**src/rtl/i2c_target_regfile.sv**
```systemverilog
// I2C target with a small byte-wide register file. It stands in for the
// temperature sensor polled by the I2C master, so the master chain can be
// exercised in simulation and in FPGA self-test without a real device.
// Local logic preloads registers; bytes written over the bus are echoed out.
//
// Handshake: o_wr_valid is a one-cycle pulse with o_wr_addr/o_wr_data valid in
// the same cycle and there is no back-pressure. i_upd_valid is a one-cycle
// write strobe that is always accepted. The bus-side flow control is the I2C
// ACK/NACK bit.
module i2c_target_regfile #(
    parameter logic [6:0] DEV_ADDR  = 7'h27,
    parameter int         NUM_REGS  = 16,
    parameter int         PTR_BITS  = 4,
    parameter int         CFG_IDX   = 3,
    parameter logic [7:0] CFG_RESET = 8'h00
) (
    input  logic                i_clk,
    input  logic                i_rst,
    input  logic                i_scl,
    input  logic                i_sda,
    output logic                o_sda_oe,
    output logic                o_busy,
    input  logic                i_upd_valid,
    input  logic [PTR_BITS-1:0] i_upd_addr,
    input  logic [7:0]          i_upd_data,
    output logic                o_wr_valid,
    output logic [PTR_BITS-1:0] o_wr_addr,
    output logic [7:0]          o_wr_data
);

    typedef enum logic [2:0] {
        S_IDLE,
        S_ADDR,
        S_PTR,
        S_WDATA,
        S_RDATA,
        S_IGNORE,
        S_WAIT
    } state_t;

    state_t              state;
    logic [3:0]          bit_cnt;   // 0..7 data bits, 8 = after 8th rise, 9 = after 9th rise
    logic [6:0]          shreg;
    logic [PTR_BITS-1:0] ptr;
    logic                oor;       // pointer was loaded from an out-of-range byte
    logic                rw;
    logic                mack;      // master acknowledged the last read byte
    logic [7:0]          shadow;
    logic [7:0]          regs [NUM_REGS];

    logic scl_s1, scl_s2, scl_d;
    logic sda_s1, sda_s2, sda_d;

    logic                scl_rise, scl_fall;
    logic                start_cond, stop_cond;
    logic [7:0]          rx_byte;
    logic                byte_oor;
    logic [PTR_BITS-1:0] ptr_inc;
    logic                ptr_wrap;
    logic [7:0]          rd_byte;
    logic                bus_we;

    // Two-flop synchronizers plus a history flop; idle bus level is high.
    always_ff @(posedge i_clk or posedge i_rst) begin
        if (i_rst) begin
            scl_s1 <= 1'b1;
            scl_s2 <= 1'b1;
            scl_d  <= 1'b1;
            sda_s1 <= 1'b1;
            sda_s2 <= 1'b1;
            sda_d  <= 1'b1;
        end else begin
            scl_s1 <= i_scl;
            scl_s2 <= scl_s1;
            scl_d  <= scl_s2;
            sda_s1 <= i_sda;
            sda_s2 <= sda_s1;
            sda_d  <= sda_s2;
        end
    end

    // Edge/condition decode and datapath helpers.
    always_comb begin
        scl_rise   = scl_s2 & ~scl_d;
        scl_fall   = ~scl_s2 & scl_d;
        start_cond = scl_s2 & scl_d & sda_d & ~sda_s2;
        stop_cond  = scl_s2 & scl_d & ~sda_d & sda_s2;
        rx_byte    = {shreg, sda_s2};
        byte_oor   = ({1'b0, rx_byte} >= 9'(NUM_REGS));
        ptr_inc    = ptr + PTR_BITS'(1);
        ptr_wrap   = (ptr == PTR_BITS'(NUM_REGS - 1));
        rd_byte    = oor ? 8'hFF : regs[ptr];
        bus_we     = scl_rise && (state == S_WDATA) && (bit_cnt == 4'd7) && !oor;
    end

    // Register file: local updates any time, a same-index bus write wins.
    always_ff @(posedge i_clk or posedge i_rst) begin
        if (i_rst) begin
            for (int i = 0; i < NUM_REGS; i++) begin
                regs[i] <= (i == CFG_IDX) ? CFG_RESET : 8'h00;
            end
        end else begin
            if (i_upd_valid) regs[i_upd_addr] <= i_upd_data;
            if (bus_we)      regs[ptr] <= rx_byte;
        end
    end

    // Protocol FSM: samples on SCL rise, changes SDA drive on SCL fall.
    always_ff @(posedge i_clk or posedge i_rst) begin
        if (i_rst) begin
            state      <= S_IDLE;
            bit_cnt    <= 4'd0;
            shreg      <= 7'd0;
            ptr        <= '0;
            oor        <= 1'b0;
            rw         <= 1'b0;
            mack       <= 1'b0;
            shadow     <= 8'h00;
            o_sda_oe   <= 1'b0;
            o_busy     <= 1'b0;
            o_wr_valid <= 1'b0;
            o_wr_addr  <= '0;
            o_wr_data  <= 8'h00;
        end else begin
            o_wr_valid <= 1'b0;
            if (start_cond) begin
                state    <= S_ADDR;
                bit_cnt  <= 4'd0;
                o_sda_oe <= 1'b0;
            end else if (stop_cond) begin
                state    <= S_IDLE;
                bit_cnt  <= 4'd0;
                o_sda_oe <= 1'b0;
                o_busy   <= 1'b0;
            end else begin
                case (state)
                    S_ADDR: begin
                        if (scl_rise) begin
                            if (bit_cnt < 4'd8) begin
                                shreg   <= rx_byte[6:0];
                                bit_cnt <= bit_cnt + 4'd1;
                                if (bit_cnt == 4'd7) begin
                                    rw <= rx_byte[0];
                                    if (rx_byte[7:1] != DEV_ADDR) begin
                                        state  <= S_IGNORE;
                                        o_busy <= 1'b0;
                                    end
                                end
                            end else begin
                                bit_cnt <= 4'd9;
                            end
                        end else if (scl_fall) begin
                            if (bit_cnt == 4'd8) begin
                                o_sda_oe <= 1'b1;
                                o_busy   <= 1'b1;
                            end else if (bit_cnt == 4'd9) begin
                                bit_cnt <= 4'd0;
                                if (rw) begin
                                    state    <= S_RDATA;
                                    shadow   <= rd_byte;
                                    o_sda_oe <= ~rd_byte[7];
                                end else begin
                                    state    <= S_PTR;
                                    o_sda_oe <= 1'b0;
                                end
                            end
                        end
                    end
                    S_PTR, S_WDATA: begin
                        if (scl_rise) begin
                            if (bit_cnt < 4'd8) begin
                                shreg   <= rx_byte[6:0];
                                bit_cnt <= bit_cnt + 4'd1;
                                if (bit_cnt == 4'd7) begin
                                    if (state == S_PTR) begin
                                        ptr <= rx_byte[PTR_BITS-1:0];
                                        oor <= byte_oor;
                                    end else begin
                                        if (bus_we) begin
                                            o_wr_valid <= 1'b1;
                                            o_wr_addr  <= ptr;
                                            o_wr_data  <= rx_byte;
                                        end
                                        ptr <= ptr_inc;
                                        if (ptr_wrap) oor <= 1'b0;
                                    end
                                end
                            end else begin
                                bit_cnt <= 4'd9;
                            end
                        end else if (scl_fall) begin
                            if (bit_cnt == 4'd8) begin
                                o_sda_oe <= 1'b1;
                            end else if (bit_cnt == 4'd9) begin
                                o_sda_oe <= 1'b0;
                                bit_cnt  <= 4'd0;
                                state    <= S_WDATA;
                            end
                        end
                    end
                    S_RDATA: begin
                        if (scl_rise) begin
                            if (bit_cnt < 4'd8) begin
                                bit_cnt <= bit_cnt + 4'd1;
                            end else begin
                                // Pointer advances after every byte read out,
                                // acknowledged or not.
                                mack    <= ~sda_s2;
                                ptr     <= ptr_inc;
                                if (ptr_wrap) oor <= 1'b0;
                                bit_cnt <= 4'd9;
                            end
                        end else if (scl_fall) begin
                            if ((bit_cnt != 4'd0) && (bit_cnt < 4'd8)) begin
                                o_sda_oe <= ~shadow[3'd7 - bit_cnt[2:0]];
                            end else if (bit_cnt == 4'd8) begin
                                o_sda_oe <= 1'b0;
                            end else if (bit_cnt == 4'd9) begin
                                bit_cnt <= 4'd0;
                                if (mack) begin
                                    shadow   <= rd_byte;
                                    o_sda_oe <= ~rd_byte[7];
                                end else begin
                                    state    <= S_WAIT;
                                    o_sda_oe <= 1'b0;
                                end
                            end
                        end
                    end
                    default: begin
                        // IDLE, IGNORE and WAIT only react to START/STOP.
                    end
                endcase
            end
        end
    end

endmodule

```
**config.mk**
```make
export PLATFORM = asap7
export DESIGN_NAME = i2c_target_regfile
export DESIGN_NICKNAME = d
export VERILOG_FILES = /design/src/rtl/i2c_target_regfile.sv
export SDC_FILE = /design/constraint.sdc
export NUM_CORES = 1
export LEC_CHECK = 0
export ABC_AREA = 0
export BUFFER_PORTS_ARGS = -buffer_cell BUFx2_ASAP7_75t_R
export CORE_MARGIN = 1
export CORE_UTILIZATION = 40
export CORNER = BC
export DETAILED_ROUTE_END_ITERATION = 8
export RECOVER_POWER = 100
export SYNTH_ARGS = -nofsm -noshare
export SYNTH_HDL_FRONTEND = slang
export SYNTH_SLANG_ARGS = --single-unit
```
**constraint.sdc**
```tcl
# times in ps, capacitances in fF
create_clock -name i_clk -period 706 [get_ports i_clk]
set_input_delay 105.9 -clock i_clk [delete_from_list [all_inputs] [get_ports i_clk]]
set_output_delay 105.9 -clock i_clk [all_outputs]
set_load 1 [all_outputs]
```
**asap7_excerpts/config.mk**
```make
# Excerpt of asap7/config.mk
# The design's config.mk overrides what is set with ?=.
export DONT_USE_CELLS          = *x1p*_ASAP7* *xp*_ASAP7*
export DONT_USE_CELLS          += SDF* ICG*
export IO_PLACER_H             ?= M4
export IO_PLACER_V             ?= M5
export MIN_ROUTING_LAYER       ?= M2
export MIN_CLK_ROUTING_LAYER   ?= M4
export MAX_ROUTING_LAYER       ?= M7
```
**asap7_excerpts/tech.lef**
```lef
# Excerpt of asap7/lef/asap7_tech_1x_201209.lef
LAYER M2
  TYPE ROUTING ;
  DIRECTION HORIZONTAL ;
  WIDTH 0.018 ;
  PITCH 0.045 0.036 ;
END M2
LAYER M3
  TYPE ROUTING ;
  DIRECTION VERTICAL ;
  PITCH 0.036 ;
  WIDTH 0.018 ;
END M3
LAYER M4
  TYPE ROUTING ;
  DIRECTION HORIZONTAL ;
  PITCH 0.048 ;
  WIDTH 0.024 ;
END M4
LAYER M5
  TYPE ROUTING ;
  DIRECTION VERTICAL ;
  PITCH 0.048 ;
  WIDTH 0.024 ;
END M5
LAYER M6
  TYPE ROUTING ;
  DIRECTION HORIZONTAL ;
  PITCH 0.064 ;
  WIDTH 0.032 ;
END M6
LAYER M7
  TYPE ROUTING ;
  DIRECTION VERTICAL ;
  PITCH 0.064 ;
  WIDTH 0.032 ;
  TYPE ROUTING ;
  DIRECTION VERTICAL ;
END M7
# Excerpt of asap7/lef/asap7sc7p5t_28_R_1x_220121a.lef
SITE asap7sc7p5t
  CLASS CORE ;
  SIZE 0.054 BY 0.270 ;
END asap7sc7p5t
```
**asap7_excerpts/setRC.tcl**
```tcl
# Excerpt of asap7/setRC.tcl
# kohm/um and fF/um, for estimates until the routed wires are extracted.
set_layer_rc -layer M2 -resistance 4.62311E-02 -capacitance 1.84542E-01
set_layer_rc -layer M3 -resistance 3.63251E-02 -capacitance 1.53955E-01
set_layer_rc -layer M4 -resistance 2.03083E-02 -capacitance 1.89434E-01
set_layer_rc -layer M5 -resistance 1.93005E-02 -capacitance 1.71593E-01
set_layer_rc -layer M6 -resistance 1.18619E-02 -capacitance 1.76146E-01
set_layer_rc -layer M7 -resistance 1.25311E-02 -capacitance 1.47030E-01
set_wire_rc -signal -resistance 3.23151E-02 -capacitance 1.73323E-01
set_wire_rc -clock -resistance 5.13971E-02 -capacitance 1.44549E-01
```
**asap7_excerpts/cells.lib**
```liberty
/* An excerpt, not the whole library; the values are those that the flow read. Cells: for some kinds
   of gate, the type with the most total area after synthesis (run 1). Some cells of the worst setup
   path after layout (run 1) are included. Delay tables are given for some arcs of that path. All
   files have the units and conditions of the first. Other cells, attributes and tables are omitted.
   */
/* asap7/lib/NLDM/asap7sc7p5t_INVBUF_RVT_FF_nldm_220122.lib.gz */
library (asap7sc7p5t_INVBUF_RVT_FF_nldm_211120) {
  delay_model : table_lookup;
  capacitive_load_unit (1,ff);
  leakage_power_unit : "1pW";
  time_unit : "1ps";
  voltage_unit : "1V";
  input_threshold_pct_fall : 50;
  input_threshold_pct_rise : 50;
  nom_temperature : 0;
  nom_voltage : 0.77;
  output_threshold_pct_fall : 50;
  output_threshold_pct_rise : 50;
  slew_lower_threshold_pct_fall : 10;
  slew_lower_threshold_pct_rise : 10;
  slew_upper_threshold_pct_fall : 90;
  slew_upper_threshold_pct_rise : 90;
  operating_conditions (PVT_0P77V_0C) {
    process : 1;
    temperature : 0;
    voltage : 0.77;
  }
  lu_table_template (delay_template_7x7_x1) {
    variable_1 : input_net_transition;
    variable_2 : total_output_net_capacitance;
  }
  cell (BUFx2_ASAP7_75t_R) {
    area : 0.0729;
    pin (Y) {
      direction : output;
      function : "A";
      timing () {
        related_pin : "A";
        timing_sense : positive_unate;
        timing_type : combinational;
        cell_rise (delay_template_7x7_x1) {
          index_1 ("5, 10, 20, 40, 80, 160, 320");
          index_2 ("1.44, 2.88, 5.76, 11.52, 23.04, 46.08, 92.16");
          values ( \
            "12.833, 15.1458, 19.2469, 27.0069, 42.2618, 72.6543, 133.354", \
            "14.375, 16.6819, 20.7855, 28.5441, 43.7948, 74.1835, 134.892", \
            "17.1077, 19.4002, 23.4934, 31.2509, 46.5124, 76.8973, 137.61", \
            "20.8177, 23.184, 27.2907, 35.1222, 50.3904, 80.7705, 141.482", \
            "25.6039, 28.1015, 32.3042, 40.0777, 55.4388, 85.8452, 146.558", \
            "31.6728, 34.398, 38.8072, 46.5747, 61.8341, 92.0182, 152.527", \
            "38.4882, 41.6179, 46.4592, 54.3858, 69.8277, 100.137, 160.306" \
          );
        }
      }
    }
    pin (A) {
      direction : input;
      capacitance : 0.577042;
    }
  }
}
/* asap7/lib/NLDM/asap7sc7p5t_OA_RVT_FF_nldm_211120.lib.gz */
library (asap7sc7p5t_OA_RVT_FF_nldm_211120) {
  cell (OA211x2_ASAP7_75t_R) {
    area : 0.11664;
    leakage_power () {
      value : 109.87;
    }
    pin (Y) {
      direction : output;
      function : "(A1 * B * C) + (A2 * B * C)";
    }
    pin (A1) {
      direction : input;
      capacitance : 0.541166;
    }
    pin (A2) {
      direction : input;
      capacitance : 0.570419;
    }
    pin (B) {
      direction : input;
      capacitance : 0.437017;
    }
    pin (C) {
      direction : input;
      capacitance : 0.447261;
    }
  }
}
/* asap7/lib/NLDM/asap7sc7p5t_SIMPLE_RVT_FF_nldm_211120.lib.gz */
library (asap7sc7p5t_SIMPLE_RVT_FF_nldm_250407) {
  lu_table_template (delay_template_7x7) {
    variable_1 : input_net_transition;
    variable_2 : total_output_net_capacitance;
  }
  cell (NAND2x1_ASAP7_75t_R) {
    area : 0.08748;
    cell_leakage_power : 73.0228;
    leakage_power () {
      value : 73.0228;
    }
    pin (Y) {
      direction : output;
      function : "(!A) + (!B)";
    }
    pin (A) {
      direction : input;
      capacitance : 1.07898;
    }
    pin (B) {
      direction : input;
      capacitance : 1.08055;
    }
  }
  cell (NOR2x1_ASAP7_75t_R) {
    area : 0.08748;
    pin (Y) {
      direction : output;
      function : "(!A * !B)";
      timing () {
        related_pin : "B";
        timing_sense : negative_unate;
        timing_type : combinational;
        cell_fall (delay_template_7x7) {
          index_1 ("5, 10, 20, 40, 80, 160, 320");
          index_2 ("0.72, 1.44, 2.88, 5.76, 11.52, 23.04, 46.08");
          values ( \
            "5.76459, 7.58798, 11.061, 17.8188, 31.1867, 57.8425, 111.108", \
            "7.09374, 9.07232, 12.5792, 19.3799, 32.7821, 59.4597, 112.744", \
            "8.81029, 11.4265, 15.6103, 22.5113, 35.9617, 62.696, 115.993", \
            "11.1162, 14.5169, 20.0074, 28.5541, 42.3803, 69.1332, 122.453", \
            "14.1667, 18.6409, 25.8586, 37.1815, 54.4579, 82.1005, 135.469", \
            "18.2503, 24.149, 33.5791, 48.4299, 71.3225, 106.142, 161.47", \
            "23.5388, 31.4111, 43.8414, 63.4648, 93.5587, 139.744, 209.659" \
          );
        }
      }
    }
    pin (A) {
      direction : input;
      capacitance : 1.08944;
    }
    pin (B) {
      direction : input;
      capacitance : 1.10419;
    }
  }
}
/* asap7/lib/NLDM/asap7sc7p5t_SEQ_RVT_FF_nldm_220123.lib */
library (asap7sc7p5t_SEQ_RVT_FF_nldm_220123) {
  lu_table_template (delay_template_7x7) {
    variable_1 : input_net_transition;
    variable_2 : total_output_net_capacitance;
  }
  cell (DFFASRHQNx1_ASAP7_75t_R) {
    area : 0.37908;
    leakage_power () {
      value : 190.671;
    }
    pin (QN) {
      direction : output;
      function : "IQN";
      timing () {
        related_pin : "CLK";
        timing_sense : non_unate;
        timing_type : rising_edge;
        cell_rise (delay_template_7x7) {
          index_1 ("5, 10, 20, 40, 80, 160, 320");
          index_2 ("0.72, 1.44, 2.88, 5.76, 11.52, 23.04, 46.08");
          values ( \
            "36.9439, 40.4758, 46.3054, 55.9834, 72.4464, 103.23, 163.707", \
            "38.459, 42.001, 47.8334, 57.5094, 74.0094, 104.727, 165.441", \
            "41.1668, 44.7092, 50.5411, 60.2201, 76.7139, 107.432, 168.159", \
            "45.1073, 48.6359, 54.4694, 64.1477, 80.6348, 111.372, 172.001", \
            "50.24, 53.786, 59.6159, 69.2883, 85.7843, 116.456, 177.253", \
            "56.9003, 60.432, 66.263, 75.9417, 92.3965, 123.158, 183.723", \
            "64.9872, 68.507, 74.3301, 83.9773, 100.474, 131.281, 191.669" \
          );
        }
      }
    }
    pin (CLK) {
      direction : input;
      capacitance : 0.503152;
    }
    pin (D) {
      direction : input;
      capacitance : 0.623429;
    }
    pin (RESETN) {
      direction : input;
      capacitance : 0.802909;
    }
    pin (SETN) {
      direction : input;
      capacitance : 1.16446;
    }
    ff (IQN,IQNN) {
      clear : "!SETN";
      clocked_on : "CLK";
      next_state : "!D";
      preset : "!RESETN";
    }
  }
}
```
After elaboration in Yosys (flattened, before gate mapping) --
Index checks and enable logic that the tools add are counted.
Storage, ports and cells: flip-flop bits (word level) 178, input bits 17, logic and storage cells 250
Cells by class: $add $sub $neg 3, $lt $le $gt $ge 7, equality and inequality tests 52, muxes and demuxes 107, bitwise operators 19, reduce and logical (&&, ||, !) cells 27
Operator list (count):
- bitwise mux 128 bit | 2
- two-way mux 128 bit | 2
- two-way mux 8 bit | 16
- demux 8 bit (select 4 bit) | 2
- two-way mux 4 bit | 16
- two-way mux 3 bit | 20
- inequality test 5 bit (second input constant) | 10
- inequality test 4 bit (second input constant) | 12
- two-way mux 1 bit | 41
- binary-select mux 8 bit (select 4 bit) | 1
- inequality test 2 bit (second input constant) | 16
- AND reduction 17 bit | 1
- one-hot mux 4 bit (2 select lines) | 2
- one-hot mux 8 bit (2 select lines) | 1
- AND reduction 8 bit | 2
- AND reduction 14 bit | 1
- equality test 4 bit (second input constant) | 3
- greater-or-equal comparator 5 bit (second input constant) | 2
- < comparator 5 x 1 -> 1 bit (second input constant) | 2
- NOT 1 bit | 10
- NOT 4 -> 5 bit | 2
- AND reduction 10 bit | 1
- AND reduction 5 bit | 2
- inequality test 3 x 1 -> 1 bit (second input constant) | 3
- other kinds (28) | 45

Logic depth before layout (Yosys ltp) --
Gate-level depths: netlist (run 1).
depth in word-level cells 15, gate-level depth with buffers 9, depth with buffers taken out 7

Least setup slack after synthesis (run 1) --
Ideal clock, no wire load.
path type in2reg, start input i_upd_addr[0], end register regs[112] (netlist bit), data arrival time 265.2 ps, data required time 691.3 ps, path slack 426.2 ps, stages on the path 8, cells stage by stage BUFx2 INVx1 OR5x1 BUFx2 BUFx2 AO21x1 NAND2x1 OA21x2
On the way: cells in the longest elaborated chain, start to end 9, elaborated cells between the ends (all ways) 10, classes of those cells 2 x order compare; 6 x mux; 1 x bitwise; 1 x reduce/logical
RTL lines:
- from (decl) | line 24 | input logic [PTR_BITS-1:0] i_upd_addr,
- NOT 4 -> 5 bit (not written as such) * | line 103 | if (i_upd_valid) regs[i_upd_addr] <= i_upd_data;
- greater-or-equal comparator 5 bit (not written as such) or < comparator 5 x 1 -> 1 bit (tied branches) | line 103
- logical AND 1 bit (not written as such) | line 103
- two-way mux 8 bit (not written as such) | line 103
- demux 8 bit (select 4 bit) * | line 103
- bitwise mux 128 bit * | line 103
- two-way mux 128 bit * | line 103
- bitwise mux 128 bit | line 104 | if (bus_we) regs[ptr] <= rx_byte;
- two-way mux 128 bit * | line 104
- to (signal, indexed assignment) | line 100 | regs[i] <= (i == CFG_IDX) ? CFG_RESET : 8'h00;
- to (signal, indexed assignment) | line 103
- to (signal, indexed assignment) | line 104
- to (decl) | line 49 | logic [7:0] regs [NUM_REGS];
Every way passes the cells marked *; elsewhere a longest branch is shown, timed or not. A chain may end at the register's enable or synchronous reset.

Worst setup path in the final report (run 1) --
start register ptr[1], end register regs[102] (netlist bit)
On the way: cells in the longest elaborated chain, start to end 7, elaborated cells between the ends (all ways) 8, classes of those cells 2 x order compare; 4 x mux; 1 x bitwise; 1 x reduce/logical
RTL lines:
- from (decl) | line 44 | logic [PTR_BITS-1:0] ptr;
- from (signal assigned) | line 176 | ptr <= rx_byte[PTR_BITS-1:0];
- from (signal assigned) | line 184 | ptr <= ptr_inc;
- from (signal assigned) | line 209 | ptr <= ptr_inc;
- NOT 4 -> 5 bit (not written as such) * | line 104
- greater-or-equal comparator 5 bit (not written as such) or < comparator 5 x 1 -> 1 bit (tied branches) | line 104
- logical AND 1 bit (not written as such) | line 104
- two-way mux 8 bit (not written as such) | line 104
- demux 8 bit (select 4 bit) * | line 104
- bitwise mux 128 bit * | line 104
- two-way mux 128 bit * | line 104
Marks and branches as above.

Cells and area after synthesis (run 1), for the excerpt's cell types --
Cells by type:
- DFFASRHQNx1 | count 178, area 67.476 um^2
- NAND2x1 | count 290, area 25.369 um^2
- OA211x2 | count 139, area 16.213 um^2
- BUFx2 | count 117, area 8.529 um^2
- NOR2x1 | count 18, area 1.575 um^2
- types not in the excerpt (30) | count 531, area 49.091 um^2
- all cells | count 1273, area 168.253 um^2

Cell delays on the worst setup path of the routed design (run 1) --
Extracted parasitics: loads include the wires, and delays are computed at the effective capacitance, not at the whole load.
Start of the path: path type reg2reg, clock arrival at the launching flip-flop 65.4 ps
Arc by arc:
- DFFASRHQNx1 | timing arc CLK to QN, edge in and out rise to rise, wire delay to the input 0.0 ps, slew at the input 13.8 ps, fanout 2, load capacitance 1.34 fF, cell delay 42.5 ps, output arrival 107.8 ps
- BUFx2 | timing arc A to Y, edge in and out rise to rise, wire delay to the input 0.1 ps, slew at the input 17.5 ps, fanout 32, load capacitance 32.13 fF, cell delay 52.1 ps, output arrival 160.0 ps
- BUFx2 | timing arc A to Y, edge in and out rise to rise, wire delay to the input 3.9 ps, slew at the input 108.8 ps, fanout 111, load capacitance 109.94 fF, cell delay 137.7 ps, output arrival 301.6 ps
- NOR2x1 | timing arc B to Y, edge in and out rise to fall, wire delay to the input 30.3 ps, slew at the input 380.9 ps, fanout 7, load capacitance 7.65 fF, cell delay 79.6 ps, output arrival 411.5 ps
- AND4x1 | timing arc C to Y, edge in and out fall to fall, wire delay to the input 0.6 ps, slew at the input 109.3 ps, fanout 12, load capacitance 11.26 fF, cell delay 53.0 ps, output arrival 465.1 ps
- NAND2x1 | timing arc B to Y, edge in and out fall to rise, wire delay to the input 1.9 ps, slew at the input 62.7 ps, fanout 1, load capacitance 0.68 fF, cell delay 15.9 ps, output arrival 483.0 ps
- OA21x2 | timing arc B to Y, edge in and out rise to rise, wire delay to the input 0.0 ps, slew at the input 36.3 ps, fanout 1, load capacitance 0.79 fF, cell delay 20.0 ps, output arrival 503.0 ps
At the end point: data arrival time 503.1 ps, data required time 756.5 ps, path slack 253.4 ps

==> results of run 1 <==
[Yosys cell counts, drive strengths merged (2+ instances only)]
| library cell | n | area [sq um] |
|---|---|---|
| AND4 | 13 | 1.34 |
| OA21 | 138 | 14.1 |
| OR2 | 5 | 0.437 |
| NAND2 | 290 | 25.4 |
| OR5 | 8 | 0.933 |
| AO21 | 18 | 1.57 |
| OA211 | 139 | 16.2 |
| BUF | 127 | 9.67 |
| AOI21 | 83 | 9.68 |
| OA22 | 3 | 0.437 |
| AND2 | 12 | 1.05 |
| NOR2 | 18 | 1.57 |
| OAI22 | 2 | 0.292 |
| DFFASRHQN | 178 | 67.5 |
| OAI21 | 2 | 0.233 |
| INV | 110 | 4.84 |
| AND3 | 32 | 2.80 |
| AOI22 | 8 | 1.17 |
| AND5 | 12 | 1.75 |
| OR4 | 13 | 1.33 |
| OR3 | 52 | 4.55 |
| NAND3 | 3 | 0.481 |
[layer usage]
layer / GRT usage / wire (um) / up-vias
M2: 0.234 / 1570 / 7282
M4: 0.0203 / 384 / 62
M1: - / - / 4401
M3: 0.220 / 2250 / 773
M5: 0.0191 / 66 / 0
M6: 0 / 0 / 0
M7: 0 / 0 / -
[stage by stage]
step | setup WS, ps | instance area (sq um)
finish | 253 | 179
detailed placement | 332 | 174
global route | 236 | 179
global placement | 337 | 174
CTS | 328 | 179
floorplan | 133 | 176
[layout by cell type (no fill, tap or decap), drive strengths merged, types with 5 or more instances in the layout]
cell	instances
OA21	138
OR3	52
AND3	32
OA211	139
NOR2	18
BUF	66
AOI21	83
TIEHI	178
OR2	5
OR4	13
OR5	8
AND2	12
AO21	18
AND5	12
AOI22	8
DFFASRHQN	178
AND4	13
INV	121
NAND2	290
[state kept, by name, indices dropped and copies added (netlist names), 3 cells and up]
name and cells:
o_wr_data 8, bit_cnt 4, state 3, o_wr_addr 4, regs 128, ptr 4, shadow 8, shreg 7
[kinds of logic after synthesis]
kind of cell / after synthesis / share of synthesized area
other cells: 1 / 0.000260
xor+xnor: 1 / 0.000953
compound gates: 398 / 0.264
simple gates: 458 / 0.247
buf+inv: 237 / 0.0862
flops: 178 / 0.401
[worst max-delay path: stages, from the launching register on]
cell and delay (ps):
DFFASRHQNx1 42, BUFx2 52, BUFx2 138, NOR2x1 80
AND4x1 53, NAND2x1 16, OA21x2 20
[final cells by class]
cell class	instances	area, sq um	area share
Clock buffer	21	3.92	0.0219
Clock inverter	11	0.933	0.00522
Inverter	110	4.84	0.0271
Multi-Input combinational cell	857	86.0	0.481
Sequential cell	178	67.5	0.377
Tap cell	150	4.37	0.0245
Tie cell	178	7.79	0.0436
Timing Repair Buffer	45	3.38	0.0189
[final timing paths]
path	startpoint	endpoint	cells past startpoint
max in group asynchronous	i_rst	regs[43]	5
setup reg to reg	ptr[1]	regs[102]	6
hold reg to reg	sda_s1	sda_s2	1
min in group asynchronous	i_rst	o_wr_addr[0]	3
setup / recovery	ptr[1]	regs[102]	6
hold / removal	sda_s1	sda_s2	1
[power by group through the flow]
stage	registers [mW]	clock network, mW	logic, mW
2_1_floorplan	0.501	0	0.453
3_3_place_gp	0.541	0	0.470
3_5_place_dp	0.542	0	0.472
4_1_cts	0.535	0.320	0.473
5_1_grt	0.540	0.332	0.495
6_report	0.535	0.317	0.475
==> results_dict.tcl, run 1 <==
set metrics [dict create \
    swShare 0.373 \
    internal_power_uw 833 \
    cts_hold_buf 0 \
    area_growth_pct 6.24 \
    async_reset_ff_frac 1.00 \
    drive_gt1_frac 0.271 \
    ant_nets 0 \
    port_buffers 31 \
    routabilityCongestion 0.595 \
    switching_power_uw 494 \
    diodes 0 \
    grt_max_degree 128 \
    clkPwrFrac 0.239 \
    post-route-period-util 0.641 \
    synth.ff_latch_count 178 \
    tns_ps 0 \
    failed_checks "capacitance limit, slew limit" \
    crit_arrival_ps 503 \
    p_leak_nw 88.8 \
    rsz0062_at_grt "no" \
    hp-class "reg -> reg" \
    cts.path.max_buffers 2 \
    row_count 75 \
    ctsResizeCount 0 \
    max_freq_mhz 2210 \
    synth.distinct_cells 35 \
    drc 0 \
    synth_area_sq_um 168 \
    clk_latency_ps 66 \
    h-tree-depth 4 \
    tightest_slew_ps 417 \
    synth_top_flop_cell "DFFASRHQNx1" \
    timing_worst_setup_path_type "reg -> reg" \
    post-cts-setup-buffers 0 \
    setup_viol 0 \
    die_area_sq_um 507 \
    drtIter0Drc 308 \
    clock-sinks 178 \
    start_util 0.406 \
    grt_pass1_vias 10900 \
    final_max_slew_viol_count 112 \
    num_vias 12500 \
    ys_seq_area_frac 0.401 \
    synthCells 1273 \
    fin_cells 1550 \
    grt.total_usage 0.102 \
    core_area_sq_um 414 \
    power_mw 1.33 \
    clkTransAtPathRegs_ps 14 \
    syn_area_per_cell_sq_um 0.132 \
    vias_per_cell 8.08 \
    cts_buffers 17 \
    cp-end-kind "flop" \
    tritoncts "built" \
    dp_hpwl_um 2670 \
    reg2reg_slack_ps 253 \
    nFillCells 2178 \
    ir_worst_vdd_v 0.00304 \
    fin_nets 1404 \
    seqPwrFrac 0.403 \
    fin_util 0.431 \
    dp.cells 1516 \
    hold_ws_ps 29.8 \
    drv_cap 1 \
    critical_path.max_fanout 111 \
    slew_headroom -0.304 \
    wl_um 4270 \
    io_pins 32 \
    power_frac_comb 0.358 \
    status "complete, but fails checks" \
    cp.required_ps 756 \
    cp-start-kind "flop" \
    die_h_um 22.5 \
    hold_viol 0 \
    overflow 0 \
    firstDrtPassIters 4 \
    yosysWarnings 1 \
    min_period_ps 453 \
    die_x_um 22.5 \
    grt_pass1_wl_um 6340 \
    p_per_area_nw_per_um2 7420 \
    cts-root-buf "BUFx4" \
    wl_per_cell_um 2.76 \
    finClkSkew_ps 4.83 \
]
Note: power is estimated with default switching activity, not from simulation.
==> run 2, diff against run 1 <==
==> constraint.sdc (replaced) <==
# times in ps, capacitances in fF
create_clock -name i_clk -period 403 [get_ports i_clk]
set_input_delay 60.45 -clock i_clk [delete_from_list [all_inputs] [get_ports i_clk]]
set_output_delay 60.45 -clock i_clk [all_outputs]
set_load 1 [all_outputs]
==> run 2 against run 1 <==
- the flow still finishes with violations (capacitance limit, slew limit)
- combinational power is 85% higher
- clock-buffer cell count unchanged
- cell area is 0.35% higher
- sequential cell count did not move
- global-route usage decreased by 0.63 points
- sequential share of layout area down 0.13 points
- worst setup slack worse by 220 ps
- first-iteration DRC count is 14% higher
- utilization up 0.15 points
- critical endpoint is now regs[121]
==> results_dict.tcl, run 2 (synthesis gave the netlist of run 1 again) <==
set metrics [dict create \
    dp_hpwl_um 2630 \
    reg2reg_slack_ps 33 \
    rsz0062_at_grt "no" \
    ant_nets 0 \
    cp-start-kind "flop" \
    min_path_cells 2 \
    drc 0 \
    start_util 0.406 \
    wl_per_cell_um 2.59 \
    wl_um 4030 \
    p_per_area_nw_per_um2 12900 \
    tightest_slew_ps 565 \
    ir_worst_vdd_v 0.00381 \
    cts_buffers 17 \
    clk_latency_ps 66 \
    grt_pass1_wl_um 6030 \
    status "complete, but fails checks" \
    setup_viol 0 \
    area_growth_pct 6.61 \
    nFillCells 2145 \
    cts-root-buf "BUFx4" \
    fin_nets 1412 \
    cp.required_ps 453 \
    rr_startpoint "state[2]" \
    swShare 0.368 \
    die_x_um 22.5 \
    overflow 0 \
    hold_start "i_sda" \
    final_max_slew_viol_count 81 \
    failed_checks "capacitance limit, slew limit" \
    internal_power_mw 1.46 \
    place_ws_ps 68.6 \
    cp-end-kind "flop" \
    port_buffers 31 \
    fin_ws_ps 33.3 \
    hold_ws_ps 4.81 \
    final_cell_mix "NAND2x1 (290), DFFASRHQNx1 (178), TIEHIx1 (178)" \
    hold_end "sda_s1" \
    num_vias 12500 \
    h-tree-depth 4 \
    grt_max_degree 81 \
    diodes 0 \
    post-route-period-util 0.917 \
    drive_gt1_frac 0.273 \
    max_freq_mhz 2700 \
    power_frac_comb 0.381 \
    grt.total_usage 0.0955 \
    ff2ff_path_depth 6 \
    vias_per_cell 8.03 \
    finClkSkew_ps 4.78 \
    tritoncts "built" \
    largest-register "regs" \
    critical_path.max_fanout 17 \
    p_leak_nw 89.4 \
    largest_register_ffs 128 \
    io_pins 32 \
    clkTransAtPathRegs_ps 15 \
    switching_power_uw 850 \
    clkPwrFrac 0.239 \
    largest_registers "regs (128), o_wr_data (8), shadow (8)" \
    firstDrtPassIters 4 \
    seqPwrFrac 0.380 \
    timing_worst_setup_path_type "reg -> reg" \
    die_h_um 22.5 \
    die_area_sq_um 507 \
    slew_headroom -0.766 \
    hp-class "in -> reg" \
    cts.path.max_buffers 2 \
    drv_cap 1 \
    clock-sinks 178 \
    ctsResizeCount 0 \
    routabilityCongestion 0.576 \
    tns_ps 0 \
    hold_viol 0 \
    fin_cells 1558 \
    final_common_cell "NAND2x1" \
    fin_util 0.433 \
    dp.cells 1524 \
    drtIter0Drc 351 \
    core_area_sq_um 414 \
    row_count 75 \
    crit_arrival_ps 420 \
    min_period_ps 370 \
    grt_pass1_vias 10600 \
    r2r_end "regs[121]" \
]
[run 2: cell type report]
class	count	area [sq um]	area share
Clock buffer	21	3.86	0.0215
Multi-Input combinational cell	857	85.9	0.479
Clock inverter	11	1.17	0.00650
Timing Repair Buffer	53	4.04	0.0225
Tap cell	150	4.37	0.0244
Sequential cell	178	67.5	0.376
Inverter	110	4.81	0.0268
Tie cell	178	7.79	0.0434
[run 2: worst max-delay path, stage by stage (launching register included)]
cell         delay (ps)
DFFASRHQNx1          67
INVx1                30
OR4x1                31
OR4x1                50
INVx1                60
AND5x1               74
OA21x2               31
[run 2: repair_timing]
| item | 4_1_cts | 5_1_grt |
|---|---|---|
| setup buffers | 0 | 0 |
| hold buffers | 2 | 0 |
| endpoints found under the hold margin | 2 | 0 |
[run 2: metrics by stage]
stage,area [sq um],power (mW)
floorplan,176,1.67
global placement,175,1.76
detailed placement,175,1.77
CTS,180,2.31
global route,179,2.38
finish,179,2.31
[run 2: worst max path at each step]
stage	start	to	slack, ps
6_report	state[2]	regs[121]	33
5_1_grt	state[2]	regs[126]	29
4_1_cts	state[2]	regs[42]	64
3_5_place_dp	state[2]	regs[45]	69
3_3_place_gp	state[2]	regs[42]	75
2_1_floorplan	i_rst	scl_d	106
[run 2: layer usage]
| metal | up-vias | wire length [um] | global-route usage |
|---|---|---|---|
| M1 | 4417 | - | - |
| M2 | 7299 | 1580 | 0.229 |
| M3 | 736 | 2070 | 0.200 |
| M4 | 63 | 300 | 0.0159 |
| M5 | 0 | 81 | 0.0200 |
| M6 | 0 | 0 | 0 |
| M7 | - | 0 | 0 |
[run 2: power groups by stage]
stage               Sequential (mW)  Combinational [mW]  Clock [mW]
floorplan                     0.872               0.793           0
global placement              0.886               0.876           0
detailed placement            0.886               0.880           0
CTS                           0.875               0.883       0.557
global route                  0.884               0.919       0.578
finish                        0.876               0.881       0.552
==> run 3, diff against run 2 <==
--- a/config.mk
+++ b/config.mk
@@ -5,7 +5,7 @@
 export SDC_FILE = /design/constraint.sdc
 export NUM_CORES = 1
 export LEC_CHECK = 0
-export ABC_AREA = 0
+export ABC_AREA = 1
 export BUFFER_PORTS_ARGS = -buffer_cell BUFx2_ASAP7_75t_R
 export CORE_MARGIN = 1
 export CORE_UTILIZATION = 40
==> run 3 against run 2 <==
- the run still ends with capacitance limit, slew limit unresolved
- sequential power increased by 13%
- clock power grew 6.3%
- total power up 12%
- synthesized cell count up 0.47%
- via count fell by 1.5%
- maximum frequency up 7.1%
- clock-buffer cell count up 1
- critical path depth up 4
- largest power group unchanged
==> results_dict.tcl, run 3 <==
set metrics [dict create \
    status "complete, but fails checks" \
    failed_checks "capacitance limit, slew limit" \
    hold_viol 0 \
    fin_ws_ps 57.9 \
    synth_most_common_cell "NAND2x1" \
    dp.cells 1566 \
    start_util 0.405 \
    min_path_cells 3 \
    power_frac_comb 0.391 \
    largest_register_ffs 128 \
    synthCells 1279 \
    min_period_ps 345 \
    grt.total_usage 0.102 \
    drv_cap 1 \
    cts_buffers 17 \
    p_leak_nw 98.5 \
    hp-class "in -> reg" \
    yosys-top-cells-count "NAND2x1 (226), DFFASRHQNx1 (178), OA21x2 (137)" \
    clk_latency_ps 69 \
    clkTransAtPathRegs_ps 19 \
    setup_viol 0 \
    overflow 0 \
    synth.area.top_cells "DFFASRHQNx1 (39%), NAND2x1 (12%), OAI21x1 (8.9%), OA21x2 (8.1%), AND3x1 (5.7%)" \
    timing_worst_setup_path_type "reg -> reg" \
    ctsResizeCount 0 \
    final_max_slew_viol_count 83 \
    r2r_end "regs[44]" \
    drc 0 \
    row_count 76 \
    synth_area_sq_um 172 \
    grt_pass1_vias 10400 \
    die_h_um 22.7 \
    die_x_um 22.7 \
    wl_m3_um 2240 \
    synth.ff_latch_count 178 \
    m2_length_um 1680 \
    core_area_sq_um 424 \
    ir_worst_vdd_v 0.00396 \
    fin_nets 1454 \
    finClkSkew_ps 6.94 \
    synth_top_flop_cell "DFFASRHQNx1" \
    dp_hpwl_um 2880 \
    final_cell_mix "NAND2x1 (240), DFFASRHQNx1 (178), TIEHIx1 (178)" \
    grt_pass1_wl_um 6310 \
    synth.distinct_cells 32 \
    tns_ps 0 \
    synth_top_cell_by_area "DFFASRHQNx1" \
    ff2ff_path_depth 10 \
    hold_end "scl_s1" \
    largest-register "regs" \
    clock-sinks 178 \
    port_buffers 31 \
    rr_startpoint "bit_cnt[0]" \
    critical_path.max_fanout 16 \
    synth_top_cell_area_share 0.393 \
    h-tree-depth 4 \
    post-cts-setup-buffers 0 \
    max_freq_mhz 2900 \
    io_pins 32 \
    final_common_cell "NAND2x1" \
    nFillCells 2226 \
    routabilityCongestion 0.591 \
    num_vias 12300 \
    drtIter0Drc 251 \
    vias_per_cell 7.69 \
    swShare 0.436 \
    rsz0062_at_grt "no" \
    internal_power_mw 1.46 \
    yosysWarnings 1 \
    switching_power_mw 1.13 \
    post-route-period-util 0.856 \
    area_growth_pct 7.44 \
    cts.path.max_buffers 2 \
    cp-end-kind "flop" \
    wl_um 4330 \
    ant_nets 0 \
    fin_cells 1602 \
    reg2reg_slack_ps 58 \
    die_area_sq_um 517 \
    fin_util 0.435 \
    drive_gt1_frac 0.201 \
    diodes 0 \
    slew_headroom -0.818 \
    tightest_slew_ps 582 \
    clkPwrFrac 0.227 \
    cp.required_ps 454 \
    wl_per_cell_um 2.70 \
    ys_seq_area_frac 0.393 \
    cts-root-buf "BUFx4" \
    seqPwrFrac 0.382 \
    largest_registers "regs (128), o_wr_data (8), shadow (8)" \
    cp-start-kind "flop" \
    m4WireLength_um 346 \
    tritoncts "built" \
    p_per_area_nw_per_um2 14000 \
    power_mw 2.59 \
    syn_area_per_cell_sq_um 0.134 \
    grt_max_degree 83 \
    async_reset_ff_frac 1.00 \
    firstDrtPassIters 3 \
    place_ws_ps 102 \
    hold_start "i_scl" \
    crit_arrival_ps 396 \
]
## run 3: cell count changes in the layout (fill, tap and decap cells not counted), moves of 17 or more
cell	previous run	this run
OA211x2	139	2
OAI21x1	2	131
AO21x1	18	76
NAND2x1	290	240
INVx1	110	91
NOR2x1	18	67
AOI21x1	83	11
OAI22x1	2	44
AND2x2	12	29
OR3x1	52	2
AND3x1	32	112
## run 3: layer usage
layer	track usage	up-vias	part of all wire
M5	0.0198	0	0.016
M4	0.0179	63	0.080
M7	0	-	0
M6	0	0	0
M3	0.215	639	0.52
M1	-	4435	-
M2	0.245	7190	0.39
## run 3: kinds of logic after synthesis
| group | synth area share |
|---|---|
| buffers and inverters | 0.0729 |
| AND/OR/NAND/NOR | 0.257 |
| XOR/XNOR | 0.000933 |
| other | 0.000254 |
| flip-flops | 0.393 |
| AO/OA/AOI/OAI | 0.276 |
## run 3: power by group through the flow
stage	Clock, mW	Combinational (mW)	Sequential, mW
2_1_floorplan	0	0.928	0.898
3_3_place_gp	0	1.01	0.999
3_5_place_dp	0	1.02	1.00
4_1_cts	0.595	1.02	0.988
5_1_grt	0.615	1.05	0.999
6_report	0.587	1.01	0.990
## run 3: repair_timing
item	4_1_cts	5_1_grt
hold buffers	4	0
setup endpoints to repair	0	0
hold endpoints to repair	2	0
## run 3: layout make-up
cell class,count,area (sq um),area share
well taps,152,4.43,0.0240
multi-input cells,906,90.7,0.491
clock inverters,10,0.875,0.00474
repair buffers,61,4.83,0.0261
inverters,95,4.24,0.0230
tie cells,178,7.79,0.0422
clock buffers,22,4.32,0.0234
flip-flops and latches,178,67.5,0.365
## run 3: how the worst max path moves through the flow
| stage | from | to | cells after the start | slack (ps) |
|---|---|---|---|---|
| 2_1_floorplan | i_rst | scl_d | 1 | 106 |
| 3_3_place_gp | ptr[0] | regs[51] | 7 | 105 |
| 5_1_grt | bit_cnt[0] | regs[43] | 10 | 46 |
| 6_report | bit_cnt[0] | regs[44] | 10 | 58 |
| 3_5_place_dp | ptr[0] | regs[115] | 7 | 102 |
| 4_1_cts | ptr[0] | regs[115] | 7 | 93 |
## run 3: worst max-delay path, stage by stage, from the launching register on
cell and delay (ps):
DFFASRHQNx1 69, NOR2x2 20, NAND2x1 22, NOR2x2 14
AND2x2 20, NAND2x1 40, NOR2x2 35, NAND2x1 62
NAND2x1 11, OA21x2 17, OAI21x1 6
## run 3: per-stage QoR
| stage | hold slack [ps] | area [sq um] |
|---|---|---|
| 2_1_floorplan | 30.8 | 180 |
| 5_1_grt | 6.25 | 185 |
| 6_report | 11.5 | 185 |
| 3_3_place_gp | 31.0 | 181 |
| 4_1_cts | 9.52 | 186 |
| 3_5_place_dp | 31.1 | 181 |
